===== config.mk =====
export PLATFORM = ihp-sg13g2
export DESIGN_NAME = mod_count_detector
export DESIGN_NICKNAME = d
export VERILOG_FILES = /design/src/rtl/mod_count_detector.sv
export SDC_FILE = /design/constraint.sdc
export NUM_CORES = 1
export LEC_CHECK = 0
export ABC_AREA = 1
export BUFFER_PORTS_ARGS = -buffer_cell sg13g2_buf_4
export CAP_MARGIN = 30
export CORE_AREA = 35 35 98 101
export DETAILED_ROUTE_END_ITERATION = 6
export DIE_AREA = 0 0 133 136
export GPL_TIMING_DRIVEN = 0
export HOLD_SLACK_MARGIN = 0.1
export PLACE_DENSITY_LB_ADDON = 0.1
export SYNTH_ARGS = -nofsm -noshare
export SYNTH_HDL_FRONTEND = slang
export SYNTH_SLANG_ARGS = --single-unit

===== constraint.sdc =====
create_clock -name clk -period 0.8 [get_ports clk]
set_input_delay 0.08 -clock clk [delete_from_list [all_inputs] [get_ports clk]]
set_output_delay 0.08 -clock clk [all_outputs]
set_load 0.02 [all_outputs]

===== src/rtl/mod_count_detector.sv =====
// Serial ones/zeros residue monitor with Moore match flags.
// Optional framed mode is compiled in with `define MOD_COUNT_FRAME_EN.
module mod_count_detector #(
  parameter int MOD_1     = 2,
  parameter int MOD_0     = 2,
  parameter int TGT_1     = 0,
  parameter int TGT_0     = 0,
  parameter int FRAME_LEN = 8,
  localparam int W1 = $clog2(MOD_1),
  localparam int W0 = $clog2(MOD_0)
) (
  input  logic          clk,
  input  logic          reset_n,
  input  logic          in_valid,
  input  logic          in_bit,
  input  logic          clear,
  output logic          detected_1,
  output logic          detected_0,
  output logic [W1-1:0] count_1,
  output logic [W0-1:0] count_0
`ifdef MOD_COUNT_FRAME_EN
  ,
  output logic          frame_done,
  output logic          frame_det_1,
  output logic          frame_det_0
`endif
);

  generate
    if (MOD_1 < 2) begin : g_err_mod_1
      $error("mod_count_detector: MOD_1 must be >= 2");
    end
    if (MOD_0 < 2) begin : g_err_mod_0
      $error("mod_count_detector: MOD_0 must be >= 2");
    end
    if (TGT_1 < 0 || TGT_1 >= MOD_1) begin : g_err_tgt_1
      $error("mod_count_detector: TGT_1 must be in 0..MOD_1-1");
    end
    if (TGT_0 < 0 || TGT_0 >= MOD_0) begin : g_err_tgt_0
      $error("mod_count_detector: TGT_0 must be in 0..MOD_0-1");
    end
    if (FRAME_LEN < 1) begin : g_err_frame_len
      $error("mod_count_detector: FRAME_LEN must be >= 1");
    end
  endgenerate

  localparam logic [W1-1:0] MAX_1   = W1'(MOD_1 - 1);
  localparam logic [W0-1:0] MAX_0   = W0'(MOD_0 - 1);
  localparam logic [W1-1:0] TGT_1_W = W1'(TGT_1);
  localparam logic [W0-1:0] TGT_0_W = W0'(TGT_0);

  logic [W1-1:0] count_1_reg, count_1_next, inc_1;
  logic [W0-1:0] count_0_reg, count_0_next, inc_0;

`ifdef MOD_COUNT_FRAME_EN
  localparam int FW = (FRAME_LEN > 1) ? $clog2(FRAME_LEN) : 1;
  localparam logic [FW-1:0] F_LAST = FW'(FRAME_LEN - 1);

  logic [FW-1:0] frame_cnt_reg, frame_cnt_next;
  logic          frame_done_reg, frame_done_next;
  logic          frame_det_1_reg, frame_det_1_next;
  logic          frame_det_0_reg, frame_det_0_next;
`endif

  // State register
  always_ff @(posedge clk or negedge reset_n) begin
    if (!reset_n) begin
      count_1_reg     <= '0;
      count_0_reg     <= '0;
`ifdef MOD_COUNT_FRAME_EN
      frame_cnt_reg   <= '0;
      frame_done_reg  <= 1'b0;
      frame_det_1_reg <= 1'b0;
      frame_det_0_reg <= 1'b0;
`endif
    end else begin
      count_1_reg     <= count_1_next;
      count_0_reg     <= count_0_next;
`ifdef MOD_COUNT_FRAME_EN
      frame_cnt_reg   <= frame_cnt_next;
      frame_done_reg  <= frame_done_next;
      frame_det_1_reg <= frame_det_1_next;
      frame_det_0_reg <= frame_det_0_next;
`endif
    end
  end

  // Next state; '>=' on the wrap test lets an out-of-range residue fall back to 0
  always_comb begin
    inc_1        = (count_1_reg >= MAX_1) ? '0 : count_1_reg + W1'(1);
    inc_0        = (count_0_reg >= MAX_0) ? '0 : count_0_reg + W0'(1);
    count_1_next = count_1_reg;
    count_0_next = count_0_reg;
`ifdef MOD_COUNT_FRAME_EN
    frame_cnt_next   = frame_cnt_reg;
    frame_done_next  = 1'b0;
    frame_det_1_next = frame_det_1_reg;
    frame_det_0_next = frame_det_0_reg;
`endif
    if (clear) begin
      count_1_next = '0;
      count_0_next = '0;
`ifdef MOD_COUNT_FRAME_EN
      frame_cnt_next   = '0;
      frame_det_1_next = 1'b0;
      frame_det_0_next = 1'b0;
`endif
    end else if (in_valid) begin
      if (in_bit) begin
        count_1_next = inc_1;
      end else begin
        count_0_next = inc_0;
      end
`ifdef MOD_COUNT_FRAME_EN
      // Last bit of a frame: snapshot the post-update match, then restart from zero
      if (frame_cnt_reg >= F_LAST) begin
        frame_det_1_next = (count_1_next == TGT_1_W);
        frame_det_0_next = (count_0_next == TGT_0_W);
        frame_done_next  = 1'b1;
        count_1_next     = '0;
        count_0_next     = '0;
        frame_cnt_next   = '0;
      end else begin
        frame_cnt_next = frame_cnt_reg + FW'(1);
      end
`endif
    end
  end

  // Moore outputs
  always_comb begin
    detected_1 = (count_1_reg == TGT_1_W);
    detected_0 = (count_0_reg == TGT_0_W);
  end

  assign count_1 = count_1_reg;
  assign count_0 = count_0_reg;

`ifdef MOD_COUNT_FRAME_EN
  assign frame_done  = frame_done_reg;
  assign frame_det_1 = frame_det_1_reg;
  assign frame_det_0 = frame_det_0_reg;
`endif

endmodule


==> flow_summary.ini, run 1 <==
[finish]
final_cell_area_um2 = 382.8
insertedDiodeCount = 0
final_layout_size_suffix_gt1_share_pct = 64.29
area_delta_synth_final_pct = 59.85
nets = 35
fin_util_pct = 10.07

[global_routing]
antenna_found_initial = 0
grt_pass1_vias = 153
grt_start_max_net_pins = 5
overflow = 0
grt_pass1_wl_um = 1015
grt_use_total_pct = 0.6863

[yosys]
avgSynthCellArea_um2 = 14.09
synthFlopType = dfrbpq_1
ys_warn_count = 1
syn-num-nets = 22
yosysSeqAreaShare_pct = 40.91
yosys.area.top_type = dfrbpq_1
synthMostInstantiatedCell = nand2_1
yosys-top-cells-area = dfrbpq_1, nand2_2, nand2_1, inv_8, nand3_1
synth_top_area_share_pct = 40.91
ys_seq_elements = 2
synth_cell_type_count = 10
synthCells = 17
synthTopCellsByCount = nand2_1, nand2_2, dfrbpq_1, nand3_1
syn_area_um2 = 239.5

[clocking]
htreeDepth = 1
clk_latency_ps = 130
holdBufCountCts = 0
clkTransAtPathRegs_ps = 20
clkSinkCount = 2
cts_made_buffers = 3
cts_tree = done
postCtsSetupRepairBufs = 0
cts_resized = 0
root_buffer = buf_2
clock_path_buffers = 2

[routing]
finalWirelength_um = 730
detail-route-antenna-nets = 0
dr.pass1.iters = 3
drtIter0Drc = 2
drt-wirelength-per-cell_um = 26.07
avgViaCountPerCell = 4.714
drc = 0
vias = 132

[die]
die_w_um = 133
pin_count = 9
start_util_pct = 6.298
die_h_um = 136
row_count = 16
tap_cells = 0
design.die.area_um2 = 18090
core_um2 = 3803

[worst_setup_path]
crit_path_max_fanout = 3
slowest_delay_ps = 250
crit_path_start_kind = flip-flop
criticalPathCategory = reg2out
endpoint_kind = output pin
cp_top_family = flip-flops
worstPathRequired_ps = 720
arrival_ps = 530
worst_path_max_delay_cell = dfrbpq_1
path_cells = buf_4
crit_buf_inv = 1

[timing]
tightest_slew_ps = 144.7
slew_headroom_pct = 94.23
finalCriticalPeriod_ps = 613.3
fmax_ghz = 1.631
report.final.setup_viol = 0
totalNegativeSetupSlack_ps = 0
drv_fanout = 0
finalHoldViolations = 0
finalCritPeriodShare_pct = 76.66
rsz0062_at_grt = no
finClkSkew_ps = 0
maxSlewViolCount = 0

[placement]
gp_congestion = 0.4978
dpl.hpwl_um = 655.9
port_buffers = 8
place_area_um2 = 355.6

[status]
status = complete, no violations

[power_and_ir_drop]
ir_worst_vdd_mv = 8.738
p_leak_nw = 213.0
power_density_nw_per_um2 = 875.3

[run]
cap_violations = 0

[worst_hold_path]
hold_path_class = in2async
-- final timing paths --
| kind | slack, ps | from | end | cells past startpoint |
|---|---|---|---|---|
| max | 190 | count_0 | count_0 | 1 |
| min | 120 | reset_n | count_1 | 1 |
| max reg2reg | 240 | count_0 | count_0 | 3 |
| min reg2reg | 340 | count_1 | count_1 | 2 |
| max in group asynchronous | 660 | reset_n | count_0 | 1 |
| min in group clk | 160 | clear | count_0 | 4 |
-- report_power, final --
| part | switching (mW) | internal (mW) | total (mW) |
|---|---|---|---|
| Sequential | 0.00790 | 0.147 | 0.155 |
| Clock | 0.0356 | 0.0726 | 0.108 |
| Combinational | 0.0328 | 0.0390 | 0.0718 |
| Total | 0.0763 | 0.259 | 0.335 |
-- through the flow --
step           std cells  setup WS, ps  power (mW)  hold WS [ps]
6_report              28         186.7      0.3351         123.8
2_1_floorplan         17         213.9      0.1861         177.0
3_5_place_dp          25         235.4      0.2297         257.8
4_1_cts               28         175.7      0.3387         122.9
3_3_place_gp          25         232.0      0.2304         258.8
5_1_grt               28         144.3      0.3575         112.2
-- cell type report --
cell class              count  area (um2)
clock buffers               3       27.22
fillers                   304        3420
inverters                   4       41.73
multi-input cells          11       99.79
flip-flops and latches      2       97.98
repair buffers              8       116.1
-- metal layers --
metal	routed length (um)	track usage (%)	part of all wire, %
Metal2	106	0.4057	15
Metal3	623	2.111	85
Metal4	0	0	0
Metal5	0	0	0
-- kinds of logic (layout without fill, tap and decap cells) --
family | count (synthesis) | count (layout) | share of synthesized area, %
buffers and inverters | 4 | 15 | 17.42
flip-flops | 2 | 2 | 40.91
AND/OR/NAND/NOR | 11 | 11 | 41.67
-- cell usage in the layout (no fill, tap or decap), types with 2 or more instances in the layout --
cell type / synthesis / routed
buf_2: 0 / 3
dfrbpq_1: 2 / 2
nand3_1: 2 / 2
nand2_1: 4 / 4
nand2_2: 3 / 3
buf_4: 0 / 8
Power figures use the tool's default switching activity.
==> inputs of run 2 (changes only) <==
ABC_AREA = 0   (was 1)
==> run 2 against run 1 <==
Via count shrank 13%. Synthesized cell count fell by 29%. Critical path depth is 1 higher. Largest power group unchanged.
==> flow_summary.ini, run 2 <==
[status]
status = complete, no violations

[finish]
fillers = 305
nets = 30
final_layout_size_suffix_gt1_share_pct = 52.17
insertedDiodeCount = 0
mostFrequentLayoutCells = buf_4, buf_2
final_common_cell = buf_4
area_delta_synth_final_pct = 72.48
instances_no_fill = 23

[die]
pin_count = 9
start_util_pct = 5.200
design.die.area_um2 = 18090
row_count = 16
tap_cells = 0
die_w_um = 133
die_h_um = 136
core_um2 = 3803

[global_routing]
grt_pass1_vias = 146
antenna_found_initial = 0
grt_use_total_pct = 0.6974
grt_pass1_wl_um = 1080
grt_start_max_net_pins = 5
overflow = 0

[routing]
avgViaCountPerCell = 5.000
detail-route-antenna-nets = 0
drc = 0
vias = 115
dr.pass1.iters = 1
drtIter0Drc = 0
drt-wirelength-per-cell_um = 32.09
finalWirelength_um = 738

[worst_setup_path]
worstRegToRegCells = 2
worst_path_max_delay_cell = dfrbpq_1
slowest_delay_ps = 200
criticalPathCategory = reg2out
cp_num_cells = 2
r2r_slack_ps = 270
path_cells = inv_1 -> buf_4
rr_startpoint = count_0
reg2reg_to = count_0
arrival_ps = 470
cp_top_family = flip-flops
crit_path_start_kind = flip-flop
crit_buf_inv = 2
worstPathRequired_ps = 720
crit_path_max_fanout = 4
endpoint_kind = output pin

[yosys]
yosysSeqAreaShare_pct = 49.54
ys_seq_elements = 2
synth-xor-area-share_pct = 0
ys_warn_count = 1
avgSynthCellArea_um2 = 16.48
synthFlopType = dfrbpq_1
synth_comb_area_leader = simple AND/OR/NAND/NOR gates
syn-num-nets = 17
synthTopCellsByCount = dfrbpq_1, inv_1, mux2_1, nor2_1, nor2b_1
synth-simple-area-share_pct = 26.61
synthCells = 12
synth_top_area_share_pct = 49.54
synth.area.mux_share_pct = 18.35
yosys-top-cells-area = dfrbpq_1, mux2_1, nor2b_1, nor2_1, nor2b_2
synth_compound_area_share_pct = 0
synth_cell_type_count = 7
syn_area_um2 = 197.8
yosys.area.top_type = dfrbpq_1

[timing]
fmax_ghz = 1.815
totalNegativeSetupSlack_ps = 0
maxSlewViolCount = 0
tightest_slew_ps = 80.07
finalCriticalPeriod_ps = 550.8
rsz0062_at_grt = no
finalHoldViolations = 0
slew_headroom_pct = 96.81
report.final.setup_viol = 0
finClkSkew_ps = 0
finalHoldWorstSlack_ps = 124.7
finalCritPeriodShare_pct = 68.85
drv_fanout = 0

[power_and_ir_drop]
power_uw = 315.4
power_density_nw_per_um2 = 924.6
p_leak_nw = 215.5
ir_worst_vdd_mv = 1.952

[placement]
gp_congestion = 0.4826
dp_cells = 20
port_buffers = 8

[clocking]
postCtsSetupRepairBufs = 0
clk_latency_ps = 130
clkSinkCount = 2
cts_made_buffers = 3
htreeDepth = 1
root_buffer = buf_2
holdBufCountCts = 0
clkTransAtPathRegs_ps = 20
cts_tree = done
cts_resized = 0
clock_path_buffers = 2

[run]
cap_violations = 0

[worst_hold_path]
hold_path_class = in2async
-- run 2: cell count changes after synthesis, sizes merged --
cell   delta
nand2     -6
inv       -2
mux2      +2
nand3     -2
nor2b     +2
nor2      +1
-- run 2: cells by family (layout without fill, tap and decap cells) --
group,count (synthesis),in the layout
mux,2,2
buf+inv,2,13
simple gates,6,6
flops,2,2
-- run 2: per-layer routing --
layer,GRT usage (%),wire (um),share of wire (%),vias up
Metal1,-,-,-,61
Metal2,0.9381,210,28,54
Metal3,1.739,528,72,0
Metal4,0,0,0,0
Metal5,0,0,0,-
-- run 2: report_power, final --
part / internal, mW / switching (mW)
logic: 0.0345 / 0.0229
registers: 0.145 / 0.00468
clock network: 0.0726 / 0.0355
total: 0.252 / 0.0631
-- run 2: worst max-delay path by stage --
| stage | from | end |
|---|---|---|
| 6_report | count_0 | detected_0 |
| 2_1_floorplan | count_0 | count_0 |
| 4_1_cts | count_0 | detected_0 |
| 3_3_place_gp | count_0 | count_0 |
| 5_1_grt | count_0 | detected_0 |
| 3_5_place_dp | count_0 | count_0 |
-- run 2: area by class of cell --
| cell class | instances | area (um2) | area share, % |
|---|---|---|---|
| repair buffers | 8 | 116.1 | 34.04 |
| flip-flops and latches | 2 | 97.98 | 28.72 |
| clock buffers | 3 | 27.22 | 7.979 |
| multi-input cells | 8 | 88.91 | 26.06 |
| inverters | 2 | 10.89 | 3.191 |
-- run 2: worst register-to-register path: cells and delay by family, from the launching register on --
family | cells | stage delay (ps)
DFF | 1 | 210
muxes | 1 | 100
and+or+nand+nor | 1 | 110
-- run 2: per-stage QoR --
stage,setup slack [ps],instance area [um2],utilization (%)
global placement,264.5,313.9,8.254
detailed placement,259.3,313.9,8.254
global route,199.1,341.1,8.969
CTS,230.2,341.1,8.969
finish,249.2,341.1,8.969
floorplan,242.5,197.8,-
